Note: the PDK is modified. The flow below ran on ASAP7 with modified .lib files, in which the cells' delays, pin capacitances and power were randomly rescaled. The results are therefore not those of the original ASAP7. The other PDK files (.lef, .gds, wire RC) are unchanged.

===== src/rtl/fft_out_stage_pp_pkg.sv =====
// Shared types and helpers for the ping-pong FFT output reorder stage.
package fft_out_pkg;

  localparam int unsigned MAX_AW     = 16;
  localparam int unsigned MAX_AW_IDX = $clog2(MAX_AW);

  typedef enum logic [1:0] {
    R_IDLE    = 2'd0,
    R_FETCH   = 2'd1,
    R_PRESENT = 2'd2,
    R_GAP     = 2'd3
  } rd_state_e;

  // Reverse the low 'size' bits of addr; upper bits return zero.
  function automatic logic [MAX_AW-1:0] bitrev(input logic [MAX_AW-1:0] addr,
                                               input int unsigned       size);
    logic [MAX_AW-1:0] r;
    r = '0;
    for (int unsigned i = 0; i < MAX_AW; i++) begin
      if (i < size) r[MAX_AW_IDX'(size - 1 - i)] = addr[MAX_AW_IDX'(i)];
    end
    return r;
  endfunction

endpackage


===== src/rtl/fft_out_stage_pp_ram.sv =====
// Simple dual-port RAM: one write port, one read port with 1-cycle registered read.
module pp_ram #(
  parameter int unsigned DW = 48,
  parameter int unsigned AW = 5
) (
  input  logic          clk,
  input  logic          rst_n,
  input  logic          we,
  input  logic [AW-1:0] waddr,
  input  logic [DW-1:0] wdata,
  input  logic          re,
  input  logic [AW-1:0] raddr,
  output logic [DW-1:0] rdata
);

  logic [DW-1:0] mem [2**AW];

  always_ff @(posedge clk) begin
    if (we) mem[waddr] <= wdata;
  end

  // Read register doubles as the stage's output data register, so it holds unless re.
  always_ff @(posedge clk) begin
    if (!rst_n)  rdata <= '0;
    else if (re) rdata <= mem[raddr];
  end

endmodule


===== src/rtl/fft_out_stage_pp.sv =====
// Ping-pong FFT output reorder: capture a frame in one bank while the other drains
// in natural or bit-reversed order over valid/ready, with optional inter-word pacing.
module fft_out_stage_pp
  import fft_out_pkg::*;
#(
  parameter int unsigned BIT_WIDTH   = 24,
  parameter int unsigned N           = 16,
  parameter int unsigned SIZE        = 4,
  parameter int unsigned PACE_CYCLES = 5207
) (
  input  logic                        clk,
  input  logic                        rst_n,
  input  logic                        valid_i,
  input  logic signed [BIT_WIDTH-1:0] Re_i,
  input  logic signed [BIT_WIDTH-1:0] Im_i,
  input  logic [SIZE-1:0]             wr_ptr_i,
  input  logic                        bitrev_rd_i,
  input  logic                        ready_i,
  output logic signed [BIT_WIDTH-1:0] Re_o,
  output logic signed [BIT_WIDTH-1:0] Im_o,
  output logic [SIZE-1:0]             idx_o,
  output logic                        valid_o,
  output logic                        last_o,
  output logic                        done_o,
  output logic                        overflow_o
);

  localparam int unsigned DW        = 2 * BIT_WIDTH;
  localparam int unsigned LAST_IDX  = N - 1;
  localparam int unsigned PW        = (PACE_CYCLES > 1) ? $clog2(PACE_CYCLES) : 1;
  localparam int unsigned PACE_LAST = (PACE_CYCLES > 0) ? PACE_CYCLES - 1 : 0;

  rd_state_e       state_q, state_d;
  logic [SIZE-1:0] wcnt_q, rcnt_q, raddr_c;
  logic [PW-1:0]   pace_q;
  logic [1:0]      full_q, full_d;
  logic            wbank_q, rbank_q, rbitrev_q, drop_q;
  logic            start_c, re_c, accept_c, release_c;
  logic            bank_busy_c, dropping_c, wr_en_c, frame_done_c;
  logic [DW-1:0]   rdata;

  pp_ram #(.DW(DW), .AW(SIZE + 1)) u_ram (
    .clk   (clk),
    .rst_n (rst_n),
    .we    (wr_en_c),
    .waddr ({wbank_q, wr_ptr_i}),
    .wdata ({Re_i, Im_i}),
    .re    (re_c),
    .raddr ({rbank_q, raddr_c}),
    .rdata (rdata)
  );

  assign Re_o = rdata[DW-1:BIT_WIDTH];
  assign Im_o = rdata[BIT_WIDTH-1:0];

  // Drop decision is made once per frame; a release in the same cycle frees the bank.
  always_comb begin
    bank_busy_c  = full_q[wbank_q] && !(release_c && (rbank_q == wbank_q));
    dropping_c   = (wcnt_q == '0) ? bank_busy_c : drop_q;
    wr_en_c      = rst_n && valid_i && !dropping_c;
    frame_done_c = wr_en_c && (wcnt_q == SIZE'(LAST_IDX));
    full_d       = full_q;
    if (release_c)    full_d[rbank_q] = 1'b0;
    if (frame_done_c) full_d[wbank_q] = 1'b1;
  end

  always_ff @(posedge clk) begin
    if (!rst_n) begin
      wcnt_q     <= '0;
      wbank_q    <= 1'b0;
      full_q     <= '0;
      drop_q     <= 1'b0;
      overflow_o <= 1'b0;
    end else begin
      full_q <= full_d;
      if (valid_i) begin
        wcnt_q <= wcnt_q + SIZE'(1);
        if (wcnt_q == '0) drop_q <= dropping_c;
        if (dropping_c)   overflow_o <= 1'b1;
        if (frame_done_c) wbank_q <= ~wbank_q;
      end
    end
  end

  always_ff @(posedge clk) begin
    if (!rst_n) state_q <= R_IDLE;
    else        state_q <= state_d;
  end

  always_comb begin
    state_d = state_q;
    unique case (state_q)
      R_IDLE:    if (full_q[rbank_q]) state_d = R_FETCH;
      R_FETCH:   state_d = R_PRESENT;
      R_PRESENT: begin
        if (ready_i) begin
          if (rcnt_q == SIZE'(LAST_IDX)) state_d = R_IDLE;
          else if (PACE_CYCLES > 0)      state_d = R_GAP;
          else                           state_d = R_FETCH;
        end
      end
      R_GAP:     if (pace_q == PW'(PACE_LAST)) state_d = R_PRESENT;
      default:   state_d = R_IDLE;
    endcase
  end

  // The last gap cycle also issues the fetch so the sink sees exactly PACE_CYCLES idle cycles.
  always_comb begin
    start_c   = 1'b0;
    re_c      = 1'b0;
    accept_c  = 1'b0;
    release_c = 1'b0;
    raddr_c   = rbitrev_q ? SIZE'(bitrev(MAX_AW'(rcnt_q), SIZE)) : rcnt_q;
    unique case (state_q)
      R_IDLE:    start_c = full_q[rbank_q];
      R_FETCH:   re_c = 1'b1;
      R_PRESENT: begin
        accept_c  = ready_i;
        release_c = ready_i && (rcnt_q == SIZE'(LAST_IDX));
      end
      R_GAP:     re_c = (pace_q == PW'(PACE_LAST));
      default:   ;
    endcase
  end

  always_ff @(posedge clk) begin
    if (!rst_n) begin
      rbank_q   <= 1'b0;
      rbitrev_q <= 1'b0;
      rcnt_q    <= '0;
      pace_q    <= '0;
      idx_o     <= '0;
      valid_o   <= 1'b0;
      last_o    <= 1'b0;
      done_o    <= 1'b0;
    end else begin
      done_o <= release_c;
      pace_q <= (state_q == R_GAP) ? pace_q + PW'(1) : '0;
      if (start_c) begin
        rcnt_q    <= '0;
        rbitrev_q <= bitrev_rd_i;
      end
      if (re_c) begin
        idx_o   <= raddr_c;
        valid_o <= 1'b1;
        last_o  <= (rcnt_q == SIZE'(LAST_IDX));
      end
      if (accept_c) begin
        valid_o <= 1'b0;
        last_o  <= 1'b0;
        if (release_c) rbank_q <= ~rbank_q;
        else           rcnt_q  <= rcnt_q + SIZE'(1);
      end
    end
  end

endmodule


===== config.mk =====
export PLATFORM = asap7
export DESIGN_NAME = fft_out_stage_pp
export DESIGN_NICKNAME = d
export VERILOG_FILES = /design/src/rtl/fft_out_stage_pp_pkg.sv /design/src/rtl/fft_out_stage_pp_ram.sv /design/src/rtl/fft_out_stage_pp.sv
export SDC_FILE = /design/constraint.sdc
export NUM_CORES = 2
export LEC_CHECK = 0
export BUFFER_PORTS_ARGS = -buffer_cell BUFx2_ASAP7_75t_R
export CORE_MARGIN = 1
export CORE_UTILIZATION = 63
export CORNER = TC
export DETAILED_ROUTE_END_ITERATION = 8
export GPL_ROUTABILITY_DRIVEN = 0
export GPL_TIMING_DRIVEN = 1
export PLACE_DENSITY = 0.87
export SLEW_MARGIN = 20
export SYNTH_ARGS = -nofsm -noshare
export SYNTH_HDL_FRONTEND = slang
export SYNTH_SLANG_ARGS = --single-unit
export TC_NLDM_LIB_FILES = /design/modified/asap7sc7p5t_AO_RVT_TT_nldm_211120.lib /design/modified/asap7sc7p5t_INVBUF_RVT_TT_nldm_220122.lib /design/modified/asap7sc7p5t_OA_RVT_TT_nldm_211120.lib /design/modified/asap7sc7p5t_SIMPLE_RVT_TT_nldm_211120.lib /design/modified/asap7sc7p5t_SEQ_RVT_TT_nldm_220123.lib

===== constraint.sdc =====
# times in ps, capacitances in fF
create_clock -name clk -period 580 [get_ports clk]
set_input_delay 87 -clock clk [delete_from_list [all_inputs] [get_ports clk]]
set_output_delay 87 -clock clk [all_outputs]
set_load 2 [all_outputs]

===== asap7_excerpts/config.mk =====
# From asap7/config.mk (excerpt)
# The design's config.mk overrides what is set with ?=.
export DONT_USE_CELLS          = *x1p*_ASAP7* *xp*_ASAP7*
export DONT_USE_CELLS          += SDF* ICG*
export IO_PLACER_H             ?= M4
export IO_PLACER_V             ?= M5
export PLACE_DENSITY ?= 0.60
export MIN_ROUTING_LAYER       ?= M2
export MIN_CLK_ROUTING_LAYER   ?= M4
export MAX_ROUTING_LAYER       ?= M7

===== asap7_excerpts/tech.lef =====
# From asap7/lef/asap7_tech_1x_201209.lef (excerpt)
LAYER M2
  TYPE ROUTING ;
  DIRECTION HORIZONTAL ;
  WIDTH 0.018 ;
  PITCH 0.045 0.036 ;
END M2
LAYER M3
  TYPE ROUTING ;
  DIRECTION VERTICAL ;
  PITCH 0.036 ;
  WIDTH 0.018 ;
END M3
LAYER M4
  TYPE ROUTING ;
  DIRECTION HORIZONTAL ;
  PITCH 0.048 ;
  WIDTH 0.024 ;
END M4
LAYER M5
  TYPE ROUTING ;
  DIRECTION VERTICAL ;
  PITCH 0.048 ;
  WIDTH 0.024 ;
END M5
LAYER M6
  TYPE ROUTING ;
  DIRECTION HORIZONTAL ;
  PITCH 0.064 ;
  WIDTH 0.032 ;
END M6
LAYER M7
  TYPE ROUTING ;
  DIRECTION VERTICAL ;
  PITCH 0.064 ;
  WIDTH 0.032 ;
  TYPE ROUTING ;
  DIRECTION VERTICAL ;
END M7
# From asap7/lef/asap7sc7p5t_28_R_1x_220121a.lef (excerpt)
SITE asap7sc7p5t
  CLASS CORE ;
  SIZE 0.054 BY 0.270 ;
END asap7sc7p5t

===== asap7_excerpts/setRC.tcl =====
# From asap7/setRC.tcl (excerpt)
# Resistance in kohm and capacitance in fF, per um of wire. Final timing uses extracted values instead.
set_layer_rc -layer M2 -resistance 4.62311E-02 -capacitance 1.84542E-01
set_layer_rc -layer M3 -resistance 3.63251E-02 -capacitance 1.53955E-01
set_layer_rc -layer M4 -resistance 2.03083E-02 -capacitance 1.89434E-01
set_layer_rc -layer M5 -resistance 1.93005E-02 -capacitance 1.71593E-01
set_layer_rc -layer M6 -resistance 1.18619E-02 -capacitance 1.76146E-01
set_layer_rc -layer M7 -resistance 1.25311E-02 -capacitance 1.47030E-01
set_wire_rc -signal -resistance 3.23151E-02 -capacitance 1.73323E-01
set_wire_rc -clock -resistance 5.13971E-02 -capacitance 1.44549E-01

===== asap7_excerpts/modified/cells.lib =====
/* modified .lib: these are not the original PDK's values */
/* An excerpt, not the whole library; the values are the modified ones that the flow read. Cells:
   for some kinds of gate, the type with the most total area after synthesis. It also covers part of
   the worst setup path after layout. Delay tables are given for some arcs of that path, cut to the
   rows and columns near its slews and loads. Where several tables fit an arc's edges, the slowest
   sets its delay; tables that set no delay on this path are left out. Further tables are examples,
   with their first few index points only. Units and nominal conditions, the same in each file, are
   given once. Everything else is left out. */
/* /design/modified/asap7sc7p5t_AO_RVT_TT_nldm_211120.lib (modified) */
library (asap7sc7p5t_AO_RVT_TT_nldm_211120) {
  delay_model : table_lookup;
  capacitive_load_unit (1,ff);
  leakage_power_unit : "1pW";
  time_unit : "1ps";
  voltage_unit : "1V";
  input_threshold_pct_fall : 50;
  input_threshold_pct_rise : 50;
  nom_voltage : 0.7;
  output_threshold_pct_fall : 50;
  output_threshold_pct_rise : 50;
  slew_lower_threshold_pct_fall : 10;
  slew_lower_threshold_pct_rise : 10;
  slew_upper_threshold_pct_fall : 90;
  slew_upper_threshold_pct_rise : 90;
  lu_table_template (delay_template_7x7_x1) {
    variable_1 : input_net_transition;
    variable_2 : total_output_net_capacitance;
  }
  power_lut_template (power_template_7x7_x1) {
    variable_1 : input_transition_time;
    variable_2 : total_output_net_capacitance;
  }
  cell (AO21x1_ASAP7_75t_R) {
    area : 0.08748;
    leakage_power () {
      value : 74.0131;
    }
    pin (Y) {
      direction : output;
      function : "(A1 * A2) + (B)";
      internal_power () {
        related_pin : "B";
        when : "(!A1 * !A2)";
        rise_power (power_template_7x7_x1) {
          index_1 ("5, 10, 20");
          index_2 ("0.72, 1.44");
          values ( \
            "0.0596325, 0.0620243", \
            "0.0571781, 0.0594348", \
            "0.0547732, 0.0566752" \
          );
        }
      }
    }
    pin (A1) {
      direction : input;
      capacitance : 0.600507;
      rise_capacitance : 0.600507;
      fall_capacitance : 0.591277;
    }
    pin (A2) {
      direction : input;
      capacitance : 0.615622;
      rise_capacitance : 0.615622;
      fall_capacitance : 0.615179;
    }
    pin (B) {
      direction : input;
      capacitance : 0.616396;
      rise_capacitance : 0.609671;
      fall_capacitance : 0.616396;
    }
  }
  cell (AO21x2_ASAP7_75t_R) {
    area : 0.10206;
    pin (Y) {
      direction : output;
      function : "(A1 * A2) + (B)";
      timing () {
        related_pin : "B";
        timing_sense : positive_unate;
        timing_type : combinational;
        when : "(!A1 * A2)";
        cell_fall (delay_template_7x7_x1) {
          index_1 ("10, 20, 40");
          index_2 ("5.76, 11.52, 23.04");
          values ( \
            "55.5904, 71.2222, 100.735", \
            "59.5994, 75.23, 104.752", \
            "67.1148, 82.7929, 112.309" \
          );
        }
      }
    }
    pin (A1) {
      direction : input;
      capacitance : 0.600846;
      rise_capacitance : 0.600846;
      fall_capacitance : 0.592667;
    }
    pin (A2) {
      direction : input;
      capacitance : 0.617544;
      rise_capacitance : 0.617544;
      fall_capacitance : 0.61711;
    }
    pin (B) {
      direction : input;
      capacitance : 0.618242;
      rise_capacitance : 0.610422;
      fall_capacitance : 0.618242;
    }
  }
}
/* /design/modified/asap7sc7p5t_INVBUF_RVT_TT_nldm_220122.lib (modified) */
library (asap7sc7p5t_INVBUF_RVT_TT_nldm_211120) {
  lu_table_template (delay_template_7x7_x1) {
    variable_1 : input_net_transition;
    variable_2 : total_output_net_capacitance;
  }
  cell (BUFx2_ASAP7_75t_R) {
    area : 0.0729;
    leakage_power () {
      value : 100.955;
    }
    pin (Y) {
      direction : output;
      function : "A";
    }
    pin (A) {
      direction : input;
      capacitance : 0.582364;
      rise_capacitance : 0.582364;
      fall_capacitance : 0.582311;
    }
  }
  cell (BUFx3_ASAP7_75t_R) {
    area : 0.08748;
    pin (Y) {
      direction : output;
      function : "A";
      timing () {
        related_pin : "A";
        timing_sense : positive_unate;
        timing_type : combinational;
        cell_fall (delay_template_7x7_x1) {
          index_1 ("40, 80");
          index_2 ("5.76, 11.52, 23.04, 46.08");
          values ( \
            "42.6782, 50.983, 66.5649, 97.5685", \
            "53.8074, 62.3963, 78.1312, 109.147" \
          );
        }
      }
    }
    pin (A) {
      direction : input;
      capacitance : 0.686253;
      rise_capacitance : 0.686253;
      fall_capacitance : 0.686227;
    }
  }
  cell (INVx1_ASAP7_75t_R) {
    area : 0.04374;
    leakage_power () {
      value : 20.4635;
    }
    pin (Y) {
      direction : output;
      function : "!A";
      timing () {
        related_pin : "A";
        timing_sense : negative_unate;
        timing_type : combinational;
        cell_rise (delay_template_7x7_x1) {
          index_1 ("5, 10, 20");
          index_2 ("0.72, 1.44");
          values ( \
            "8.49579, 12.1047", \
            "10.7002, 14.2876", \
            "14.2596, 18.7804" \
          );
        }
      }
    }
    pin (A) {
      direction : input;
      capacitance : 0.725316;
      rise_capacitance : 0.725316;
      fall_capacitance : 0.724987;
    }
  }
}
/* /design/modified/asap7sc7p5t_OA_RVT_TT_nldm_211120.lib (modified) */
library (asap7sc7p5t_OA_RVT_TT_nldm_211120) {
  lu_table_template (delay_template_7x7_x1) {
    variable_1 : input_net_transition;
    variable_2 : total_output_net_capacitance;
  }
  power_lut_template (power_template_7x7_x1) {
    variable_1 : input_transition_time;
    variable_2 : total_output_net_capacitance;
  }
  cell (OA21x2_ASAP7_75t_R) {
    area : 0.10206;
    leakage_power () {
      value : 147.592;
    }
    pin (Y) {
      direction : output;
      function : "(A1 * B) + (A2 * B)";
      timing () {
        related_pin : "B";
        timing_sense : positive_unate;
        timing_type : combinational;
        when : "(A1 * A2)";
        cell_fall (delay_template_7x7_x1) {
          index_1 ("80, 160");
          index_2 ("1.44, 2.88");
          values ( \
            "44.7346, 48.6094", \
            "58.6838, 62.976" \
          );
        }
      }
      internal_power () {
        related_pin : "B";
        when : "(!A1 * A2)";
        rise_power (power_template_7x7_x1) {
          index_1 ("5, 10, 20");
          index_2 ("1.44, 2.88, 5.76");
          values ( \
            "0.111561, 0.116952, 0.122422", \
            "0.109182, 0.114411, 0.120021", \
            "0.106495, 0.108915, 0.115008" \
          );
        }
      }
    }
    pin (A1) {
      direction : input;
      capacitance : 0.643433;
      rise_capacitance : 0.634688;
      fall_capacitance : 0.643433;
    }
    pin (A2) {
      direction : input;
      capacitance : 0.678474;
      rise_capacitance : 0.677352;
      fall_capacitance : 0.678474;
    }
    pin (B) {
      direction : input;
      capacitance : 0.664279;
      rise_capacitance : 0.664279;
      fall_capacitance : 0.655529;
    }
  }
}
/* /design/modified/asap7sc7p5t_SIMPLE_RVT_TT_nldm_211120.lib (modified) */
library (asap7sc7p5t_SIMPLE_RVT_TT_nldm_211120) {
  lu_table_template (delay_template_7x7_x1) {
    variable_1 : input_net_transition;
    variable_2 : total_output_net_capacitance;
  }
  cell (AND3x1_ASAP7_75t_R) {
    area : 0.08748;
    leakage_power () {
      value : 40.304;
    }
    pin (Y) {
      direction : output;
      function : "(A * B * C)";
    }
    pin (A) {
      direction : input;
      capacitance : 0.760784;
      rise_capacitance : 0.759942;
      fall_capacitance : 0.760784;
    }
    pin (B) {
      direction : input;
      capacitance : 0.713389;
      rise_capacitance : 0.713389;
      fall_capacitance : 0.69802;
    }
    pin (C) {
      direction : input;
      capacitance : 0.712454;
      rise_capacitance : 0.712454;
      fall_capacitance : 0.695667;
    }
  }
  cell (AND4x1_ASAP7_75t_R) {
    area : 0.10206;
    pin (Y) {
      direction : output;
      function : "(A * B * C * D)";
      timing () {
        related_pin : "B";
        timing_sense : positive_unate;
        timing_type : combinational;
        cell_rise (delay_template_7x7_x1) {
          index_1 ("40, 80");
          index_2 ("0.72, 1.44");
          values ( \
            "40.268, 45.007", \
            "47.5066, 52.3572" \
          );
        }
      }
    }
    pin (A) {
      direction : input;
      capacitance : 0.76706;
      rise_capacitance : 0.765567;
      fall_capacitance : 0.76706;
    }
    pin (B) {
      direction : input;
      capacitance : 0.712752;
      rise_capacitance : 0.712752;
      fall_capacitance : 0.698108;
    }
    pin (C) {
      direction : input;
      capacitance : 0.708602;
      rise_capacitance : 0.708602;
      fall_capacitance : 0.691556;
    }
    pin (D) {
      direction : input;
      capacitance : 0.732435;
      rise_capacitance : 0.732435;
      fall_capacitance : 0.715695;
    }
  }
  cell (NAND2x1_ASAP7_75t_R) {
    area : 0.08748;
    leakage_power () {
      value : 77.5502;
    }
    pin (Y) {
      direction : output;
      function : "(!A) + (!B)";
    }
    pin (A) {
      direction : input;
      capacitance : 0.851557;
      rise_capacitance : 0.851557;
      fall_capacitance : 0.820415;
    }
    pin (B) {
      direction : input;
      capacitance : 0.851685;
      rise_capacitance : 0.850405;
      fall_capacitance : 0.851685;
    }
  }
  cell (NAND3x1_ASAP7_75t_R) {
    area : 0.16038;
    pin (Y) {
      direction : output;
      function : "(!A) + (!B) + (!C)";
      timing () {
        related_pin : "B";
        timing_sense : negative_unate;
        timing_type : combinational;
        cell_rise (delay_template_7x7_x1) {
          index_1 ("20, 40");
          index_2 ("1.44, 2.88");
          values ( \
            "25.7463, 33.0689", \
            "34.3419, 42.3995" \
          );
        }
      }
    }
    pin (A) {
      direction : input;
      capacitance : 1.11248;
      rise_capacitance : 1.11154;
      fall_capacitance : 1.11248;
    }
    pin (B) {
      direction : input;
      capacitance : 1.08388;
      rise_capacitance : 1.08388;
      fall_capacitance : 1.03817;
    }
    pin (C) {
      direction : input;
      capacitance : 1.03888;
      rise_capacitance : 1.03888;
      fall_capacitance : 0.988845;
    }
  }
  cell (NOR2x1_ASAP7_75t_R) {
    area : 0.08748;
    leakage_power () {
      value : 43.4933;
    }
    pin (Y) {
      direction : output;
      function : "(!A * !B)";
      timing () {
        related_pin : "A";
        timing_sense : negative_unate;
        timing_type : combinational;
        cell_rise (delay_template_7x7_x1) {
          index_1 ("5, 10");
          index_2 ("0.72, 1.44");
          values ( \
            "11.3003, 14.7164", \
            "13.1311, 16.5741" \
          );
        }
      }
    }
    pin (A) {
      direction : input;
      capacitance : 1.29175;
      rise_capacitance : 1.24323;
      fall_capacitance : 1.29175;
    }
    pin (B) {
      direction : input;
      capacitance : 1.31216;
      rise_capacitance : 1.31216;
      fall_capacitance : 1.30898;
    }
  }
  cell (OR3x1_ASAP7_75t_R) {
    area : 0.08748;
    leakage_power () {
      value : 54.3326;
    }
    pin (Y) {
      direction : output;
      function : "(A) + (B) + (C)";
      timing () {
        related_pin : "C";
        timing_sense : positive_unate;
        timing_type : combinational;
        cell_fall (delay_template_7x7_x1) {
          index_1 ("5, 10, 20, 40");
          index_2 ("1.44, 2.88");
          values ( \
            "32.7971, 38.9764", \
            "33.9776, 40.1658", \
            "36.1445, 42.3071", \
            "40.0167, 46.222" \
          );
        }
      }
    }
    pin (A) {
      direction : input;
      capacitance : 0.715726;
      rise_capacitance : 0.715726;
      fall_capacitance : 0.713189;
    }
    pin (B) {
      direction : input;
      capacitance : 0.669205;
      rise_capacitance : 0.655509;
      fall_capacitance : 0.669205;
    }
    pin (C) {
      direction : input;
      capacitance : 0.669551;
      rise_capacitance : 0.654577;
      fall_capacitance : 0.669551;
    }
  }
  cell (XOR2x2_ASAP7_75t_R) {
    area : 0.16038;
    leakage_power () {
      value : 102.897;
    }
    pin (Y) {
      direction : output;
      function : "(A * !B) + (!A * B)";
      timing () {
        related_pin : "A";
        timing_sense : positive_unate;
        timing_type : combinational;
        when : "!B";
        cell_rise (delay_template_7x7_x1) {
          index_1 ("5, 10");
          index_2 ("1.44, 2.88, 5.76");
          values ( \
            "33.3721, 39.0319, 48.7318", \
            "35.1197, 40.7756, 50.4754" \
          );
        }
      }
    }
    pin (A) {
      direction : input;
      capacitance : 1.06817;
      rise_capacitance : 0.973411;
      fall_capacitance : 1.06817;
    }
    pin (B) {
      direction : input;
      capacitance : 1.12756;
      rise_capacitance : 1.12756;
      fall_capacitance : 1.11863;
    }
  }
}
/* /design/modified/asap7sc7p5t_SEQ_RVT_TT_nldm_220123.lib (modified) */
library (asap7sc7p5t_SEQ_RVT_TT_nldm_220123) {
  lu_table_template (delay_template_7x7) {
    variable_1 : input_net_transition;
    variable_2 : total_output_net_capacitance;
  }
  power_lut_template (passive_power_template_7x1) {
    variable_1 : input_transition_time;
  }
  cell (DFFHQNx1_ASAP7_75t_R) {
    area : 0.2916;
    leakage_power () {
      value : 140.14;
    }
    pin (QN) {
      direction : output;
      function : "IQN";
    }
    pin (CLK) {
      direction : input;
      capacitance : 0.446252;
      rise_capacitance : 0.445999;
      fall_capacitance : 0.446252;
      internal_power () {
        when : "(!D * !QN)";
        fall_power (passive_power_template_7x1) {
          index_1 ("5, 10, 20");
          values ( \
            "0.321349, 0.319427, 0.316123" \
          );
        }
      }
    }
    pin (D) {
      direction : input;
      capacitance : 0.525293;
      rise_capacitance : 0.525293;
      fall_capacitance : 0.522364;
    }
    ff (IQN,IQNN) {
      clocked_on : "CLK";
      next_state : "!D";
    }
  }
  cell (DFFHQNx3_ASAP7_75t_R) {
    area : 0.32076;
    pin (QN) {
      direction : output;
      function : "IQN";
      timing () {
        related_pin : "CLK";
        timing_sense : non_unate;
        timing_type : rising_edge;
        cell_fall (delay_template_7x7) {
          index_1 ("20, 40, 80");
          index_2 ("5.76, 11.52");
          values ( \
            "108.585, 124.037", \
            "115.983, 131.429", \
            "126.134, 141.571" \
          );
        }
      }
    }
    pin (CLK) {
      direction : input;
      capacitance : 0.446746;
      rise_capacitance : 0.446746;
      fall_capacitance : 0.446492;
    }
    pin (D) {
      direction : input;
      capacitance : 0.525159;
      rise_capacitance : 0.525159;
      fall_capacitance : 0.522616;
    }
    ff (IQN,IQNN) {
      clocked_on : "CLK";
      next_state : "!D";
    }
  }
}

(results with the modified .lib)
Word-level counts from Yosys, hierarchy flattened
Memories as Yosys holds them, arrays and structs flattened. A register that Yosys moved wholly into a read port is not among the register bits. Cells that the tools add are included.

Register bits after elaboration: 37. RAM bits: 1536. Input port bits: 57. Output and inout bits: 56. Word-level logic and storage cells: 84. Memories kept: 1.

$add $sub $neg: 3. Magnitude comparators: 4. Eq/ne operators: 10. Mux-type cells: 26. Bitwise logic cells: 6. Reductions and logical operators: 20.

Memory list: u_ram.mem (words 32, width 48, rd ports 1, clocked after memory_dff 1, write ports 1, line fft_out_stage_pp_ram.sv:16) `logic [DW-1:0] mem [2**AW];`.

Operators with widths (count): two-way mux 4 bit (4); adder 13 x 1 -> 13 bit, second input constant (1); equality test 13 bit, second input constant (1); two-way mux 1 bit (12); two-way mux 2 bit (6); AND reduction 2 bit (5); adder 4 x 1 -> 4 bit, second input constant (2); equality test 4 bit, second input constant (2); logical AND 1 bit (8); one-hot mux 2 bit (4 select lines) (1); inequality test 2 bit, second input constant (3); equality test 2 bit, second input constant (2); logical NOT 4 bit (1); less-than comparator 1 x 2 -> 1 bit, second input constant (2); logical NOT 1 bit (3); NOT 1 bit (3); AND reduction 3 bit (1); AND 2 bit (1); demux 1 bit (select 1 bit) (2); equality test 2 x 1 -> 1 bit, second input constant (1); greater-or-equal comparator 1 bit, second input constant (2); logical NOT 2 bit (1); NOT 2 bit (1); bitwise OR 2 bit (1); 3 further kinds (3).

Logic depth before layout (Yosys ltp)
Word-level depth: 11. Gate-level depth with buffers: 13. Mapped depth without buffers: 7.

Cells and area by module
A second synthesis with hierarchy kept.

Cells, all modules: 8200. Area total of the unflattened synthesis: 1050.795 µm².

By module, submodules not included: pp_ram (times used 1, cells an instance 8001, area an instance 1025.586 µm², sequential area each 461.894 µm²); fft_out_stage_pp (times used 1, cells an instance 199, area an instance 25.209 µm², sequential area each 10.789 µm²).

Least setup slack after synthesis
Ideal clock, no wire load.

Kind: register to register. From: register rcnt_q[1]. To: memory u_ram.mem[30][34]. Library setup time: 26.3 ps. Data arrival time: 509.9 ps. Required time: 553.7 ps. Path slack: 43.9 ps. Stages on the path, launching flop included: 14. Path buffers: 6. Clock period less this slack: 536.1 ps. Path through: DFFHQNx1 BUFx6f OR4x1 OR4x1 AO21x1 BUFx6f OR2x2 BUFx12f BUFx12f OR3x1 BUFx4f BUFx6f NAND2x1 OA21x2.

Word-level cells in the longest chain between the ends: 11.

RTL lines: from (decl) (line fft_out_stage_pp.sv:34) `logic [SIZE-1:0] wcnt_q, rcnt_q, raddr_c;`; from (signal assigned) (line fft_out_stage_pp.sv:152) `else rcnt_q <= rcnt_q + SIZE'(1);`; equality test 4 bit (line fft_out_stage_pp.sv:119) `release_c = ready_i && (rcnt_q == SIZE'(LAST_IDX));`; logical AND 1 bit (line fft_out_stage_pp.sv:119); two-way mux 1 bit (line fft_out_stage_pp.sv:114) `unique case (state_q)`; logical AND 1 bit (line fft_out_stage_pp.sv:58) `bank_busy_c = full_q[wbank_q] && !(release_c && (rbank_q == wbank_q));`; logical NOT 1 bit (line fft_out_stage_pp.sv:58); logical AND 1 bit (line fft_out_stage_pp.sv:58); two-way mux 1 bit (line fft_out_stage_pp.sv:59) `dropping_c = (wcnt_q == '0) ? bank_busy_c : drop_q;`; logical NOT 1 bit (line fft_out_stage_pp.sv:60) `wr_en_c = rst_n && valid_i && !dropping_c;`; logical AND 1 bit (line fft_out_stage_pp.sv:60); two-way mux 1 bit (line fft_out_stage_pp_ram.sv:19) `if (we) mem[waddr] <= wdata;`; two-way mux 1 bit (not written as such) (line fft_out_stage_pp_ram.sv:19); to (decl) (line fft_out_stage_pp_ram.sv:16).

Every way passes these cells.

Final worst setup path
From: register rbitrev_q. To: register u_ram.rdata[7] (read register of u_ram.mem).

Word-level cells in the longest chain between the ends: 1.

RTL lines: from (decl) (line fft_out_stage_pp.sv:37) `logic wbank_q, rbank_q, rbitrev_q, drop_q;`; from (signal assigned) (line fft_out_stage_pp.sv:141) `rbitrev_q <= bitrev_rd_i;`; two-way mux 4 bit (line fft_out_stage_pp.sv:113) `raddr_c = rbitrev_q ? SIZE'(bitrev(MAX_AW'(rcnt_q), SIZE)) : rcnt_q;`; to (decl) (line fft_out_stage_pp_ram.sv:13) `output logic [DW-1:0] rdata`.

Every way passes these cells. A chain may end at the register's enable or synchronous reset.

Cells and area after synthesis, for the excerpt's cell types
Cells by type: DFFHQNx1 (count 1621, area of all instances 472.684 µm²); OA21x2 (count 2706, area of all instances 276.174 µm²); AO21x1 (count 1253, area of all instances 109.612 µm²); NAND2x1 (count 977, area of all instances 85.468 µm²); NOR2x1 (count 781, area of all instances 68.322 µm²); BUFx2 (count 868, area of all instances 63.277 µm²); OR3x1 (count 183, area of all instances 16.009 µm²); BUFx3 (count 136, area of all instances 11.897 µm²); AND3x1 (count 134, area of all instances 11.722 µm²); NAND3x1 (count 47, area of all instances 7.538 µm²); INVx1 (count 136, area of all instances 5.949 µm²); AND4x1 (count 57, area of all instances 5.817 µm²); XOR2x2 (count 4, area of all instances 0.642 µm²); types not in the excerpt (20) (count 869, area of all instances 110.502 µm²); all cells (count 9772, area of all instances 1245.613 µm²).

Cell delays on the worst setup path of the routed design
Extracted parasitics: loads include the wires, and delays are computed at the effective capacitance, not at the whole load.

Kind: register to register. Clock arrival at the launching flip-flop: 130.4 ps.

Arc by arc: DFFHQNx3 (timing arc CLK to QN, transitions rise to fall, input wire delay 0.0 ps, slew at the input 22.4 ps, fanout 7, output load 11.12 fF, cell delay 122.4 ps); BUFx3 (timing arc A to Y, transitions fall to fall, input wire delay 0.7 ps, slew at the input 72.0 ps, fanout 6, output load 6.20 fF, cell delay 52.0 ps); AND2x2 (timing arc A to Y, transitions fall to fall, input wire delay 0.6 ps, slew at the input 25.9 ps, fanout 2, output load 2.06 fF, cell delay 32.4 ps); AO21x2 (timing arc B to Y, transitions fall to fall, input wire delay 0.1 ps, slew at the input 14.0 ps, fanout 6, output load 12.53 fF, cell delay 74.6 ps); BUFx3 (timing arc A to Y, transitions fall to fall, input wire delay 0.6 ps, slew at the input 77.9 ps, fanout 31, output load 41.98 fF, cell delay 92.2 ps); OA21x2 (timing arc B to Y, transitions fall to fall, input wire delay 22.0 ps, slew at the input 152.7 ps, fanout 1, output load 0.73 fF, cell delay 55.3 ps); OR3x1 (timing arc C to Y, transitions fall to fall, input wire delay 0.1 ps, slew at the input 14.5 ps, fanout 1, output load 1.74 fF, cell delay 36.1 ps); NAND3x1 (timing arc B to Y, transitions fall to rise, input wire delay 0.3 ps, slew at the input 22.5 ps, fanout 1, output load 1.53 fF, cell delay 27.2 ps); AND4x1 (timing arc B to Y, transitions rise to rise, input wire delay 0.2 ps, slew at the input 49.1 ps, fanout 1, output load 0.59 fF, cell delay 41.1 ps).

Data arrival time: 688.4 ps. Required time: 686.5 ps. Path slack: -1.9 ps.

(results with the modified .lib)
==> results.toml <==
[routing]
dr.pass1.iters = 7
viasPerCell = 9.482
ant_nets = 0
drc = 0
vias = 93210
wire_per_inst_um = 3.246
drt-total-wl_mm = 31.90
dr.first_iter.drc_count = 2042

[floorplan]
die_area_um2 = 2159
core_area_um2 = 1966
ios = 113
initial_core_util = 0.6337
die_w_um = 46.47
die_h_um = 46.47
rows = 164

[global_routing]
grt_pass1_wl_mm = 46.87
grt_pass1_vias = 81910
grt_max_degree = 152
track_usage = 0.1704
grt_overflow = 0

[layout]
mostFrequentLayoutCell = "OA21x2"
diodes = 0
syn_to_final_growth_pct = 3.511
final_cell_mix = "OA21x2, DFFHQNx1, AO21x1, NAND2x1, NOR2x1"
final_cell_area_um2 = 1289
layout-drive-gt1-share = 0.3854
nets = 9411

[flow_run]
maxCapViolCount = 0

[logic_synthesis]
async_flop_share = 0
synth-seq-cells = 1621
netlist_instances = 9772
syn_avg_cell_area_um2 = 0.1275
syn-cell-area_um2 = 1246
synth_seq_area_share = 0.3795
ys_warn_count = 1
ys_types = 33
syn_nets = 9829
ys_dominant_reg_cell = "DFFHQNx1"

[hold_path]
worst_hold_path_type = "in -> reg"

[timing]
relSlewSlack = 0.3000
fin_crit_sh = 1.003
layout_min_cycle_time_ps = 581.9
hold_viol = 0
skew_ps = 15.17
rsz0062_at_grt = "false"
setup-violations-final = 1
drv_slew = 0
max_freq_mhz = 1718
tns_ps = -1.905
worstMarginPinSlew_ps = 224.0
setup_ws_ps = -1.905

[worst_setup_path]
worst_setup_path_start_kind = "flip-flop"
cp_cell_sequence = "BUFx3, AND2x2, AO21x2, BUFx3, OA21x2, OR3x1, NAND3x1, AND4x1"
cp_slowest_stage_delay_ps = 122
critPathMaxFanout = 31
cp_common_cell = "BUFx3"
cpMaxStageDelayCell = "DFFHQNx3"
end_kind = "flip-flop"
critPathArrivalTime_ps = 688
worstSetupPathType = "reg -> reg"
required_ps = 686

[placement]
place_area_um2 = 1242
hpwl_mm = 19.70
portBuffers = 112

[clocking]
cts_tree = "built"
htreeDepth = 3
cts_buffers = 80
cts_root_buf = "BUFx16f"
numClockSinks = 1621
clk_path_buf_depth = 3
clkLatencyLatePin_ps = 135
clk_pin_slew_worst_paths_ps = 23

[pwr]
ir_drop_mv = 2.960
pwr_density_cell_nw_per_um2 = 5080
power.leakage_nw = 996.8

[run_status]
violations = "setup timing"
status = "finished with violations"
==> path summary, 6_finish.rpt <==
path	cells past startpoint	to	slack (ps)	startpoint
max reg2reg	8	u_ram.rdata[7]	-2	rbitrev_q
min	3	overflow_o	20	valid_i
min reg2reg	1	u_ram.mem[1][44]	78	u_ram.mem[1][44]
max	8	u_ram.rdata[7]	-2	rbitrev_q
==> area by class of cell <==
type	count	area [um^2]
Tap cell	411	11.98
Timing Repair Buffer	534	66.27
Clock inverter	28	3.339
Clock buffer	119	41.04
Sequential cell	1621	472.7
Inverter	136	6.124
Multi-Input combinational cell	6981	687.9
Fill cell	9065	676.1
==> repair_timing <==
action / 4_1_cts / 5_1_grt
setup buffers: 0 / 1
endpoints found under the setup margin: 0 / 99
hold buffers: 2 / 0
gates resized for setup: 0 / 13
endpoints found under the hold margin: 2 / 0
==> synthesized netlist by cell type (50+ instances only) <==
master | count | area [um^2]
AOI22x1 | 99 | 14.43
OA21x2 | 2706 | 276.2
DFFHQNx1 | 1621 | 472.7
AND3x1 | 134 | 11.72
NAND2x1 | 977 | 85.47
BUFx3 | 136 | 11.90
AND4x1 | 57 | 5.817
INVx1 | 136 | 5.949
AND2x2 | 61 | 5.336
NOR2x1 | 781 | 68.32
OR5x1 | 50 | 5.832
OAI21x1 | 154 | 17.96
AO21x1 | 1253 | 109.6
AO22x1 | 142 | 18.63
AO221x1 | 97 | 14.14
BUFx2 | 868 | 63.28
OR3x1 | 183 | 16.01
OA211x2 | 149 | 17.38
==> power by group <==
group	switching (mW)	leakage (nW)	internal, mW
combinational	0.733	730	0.644
sequential	0.380	217	2.21
clock	1.18	49.7	1.40
total	2.29	997	4.26
==> worst max-delay path, delay by kind of cell (launching register included) <==
family / cells / cell delay, ps
buffers and inverters: 2 / 144
AO/OA/AOI/OAI: 2 / 130
AND/OR/NAND/NOR: 4 / 137
flip-flops: 1 / 122
==> logic make-up (layout without fill, tap and decap cells) <==
family,count (synthesis),in the layout,share of synthesized area
buf+inv,1170,817,0.06852
flops,1621,1621,0.3795
xor+xnor,4,4,0.0005150
compound gates,4620,4620,0.3781
simple gates,2357,2357,0.1734
==> state kept, by name, indices dropped and copies added (netlist names) <==
| register | count |
|---|---|
| u_ram.mem | 1536 |
| u_ram.rdata | 48 |
| pace_q | 13 |
| idx_o | 4 |
| rcnt_q | 4 |
| wcnt_q | 4 |
| full_q | 2 |
| state_q | 2 |
| done_o | 1 |
| drop_q | 1 |
| last_o | 1 |
| overflow_o | 1 |
| rbank_q | 1 |
| rbitrev_q | 1 |
| valid_o | 1 |
| wbank_q | 1 |
==> metrics by stage <==
step / setup slack, ps / instances / total power [mW] / utilization / hold slack (ps)
2_1_floorplan: 43.88 / 9772 / 3.830 / - / 69.93
3_3_place_gp: 20.82 / 9673 / 3.972 / 0.6317 / 75.87
3_5_place_dp: 15.88 / 9673 / 4.010 / 0.6317 / 77.10
4_1_cts: 6.532 / 9822 / 6.516 / 0.6544 / 3.162
5_1_grt: 0.7607 / 9830 / 6.708 / 0.6560 / 11.76
6_report: -1.905 / 9830 / 6.549 / 0.6560 / 19.77
==> routing by layer <==
| metal | GRT usage | wire, um |
|---|---|---|
| M7 | 0 | 0 |
| M6 | 0 | 19 |
| M5 | 0.02785 | 784 |
| M4 | 0.05445 | 5555 |
| M3 | 0.3599 | 15800 |
| M2 | 0.3851 | 9746 |
No activity file was read; power rests on OpenSTA's default activity.
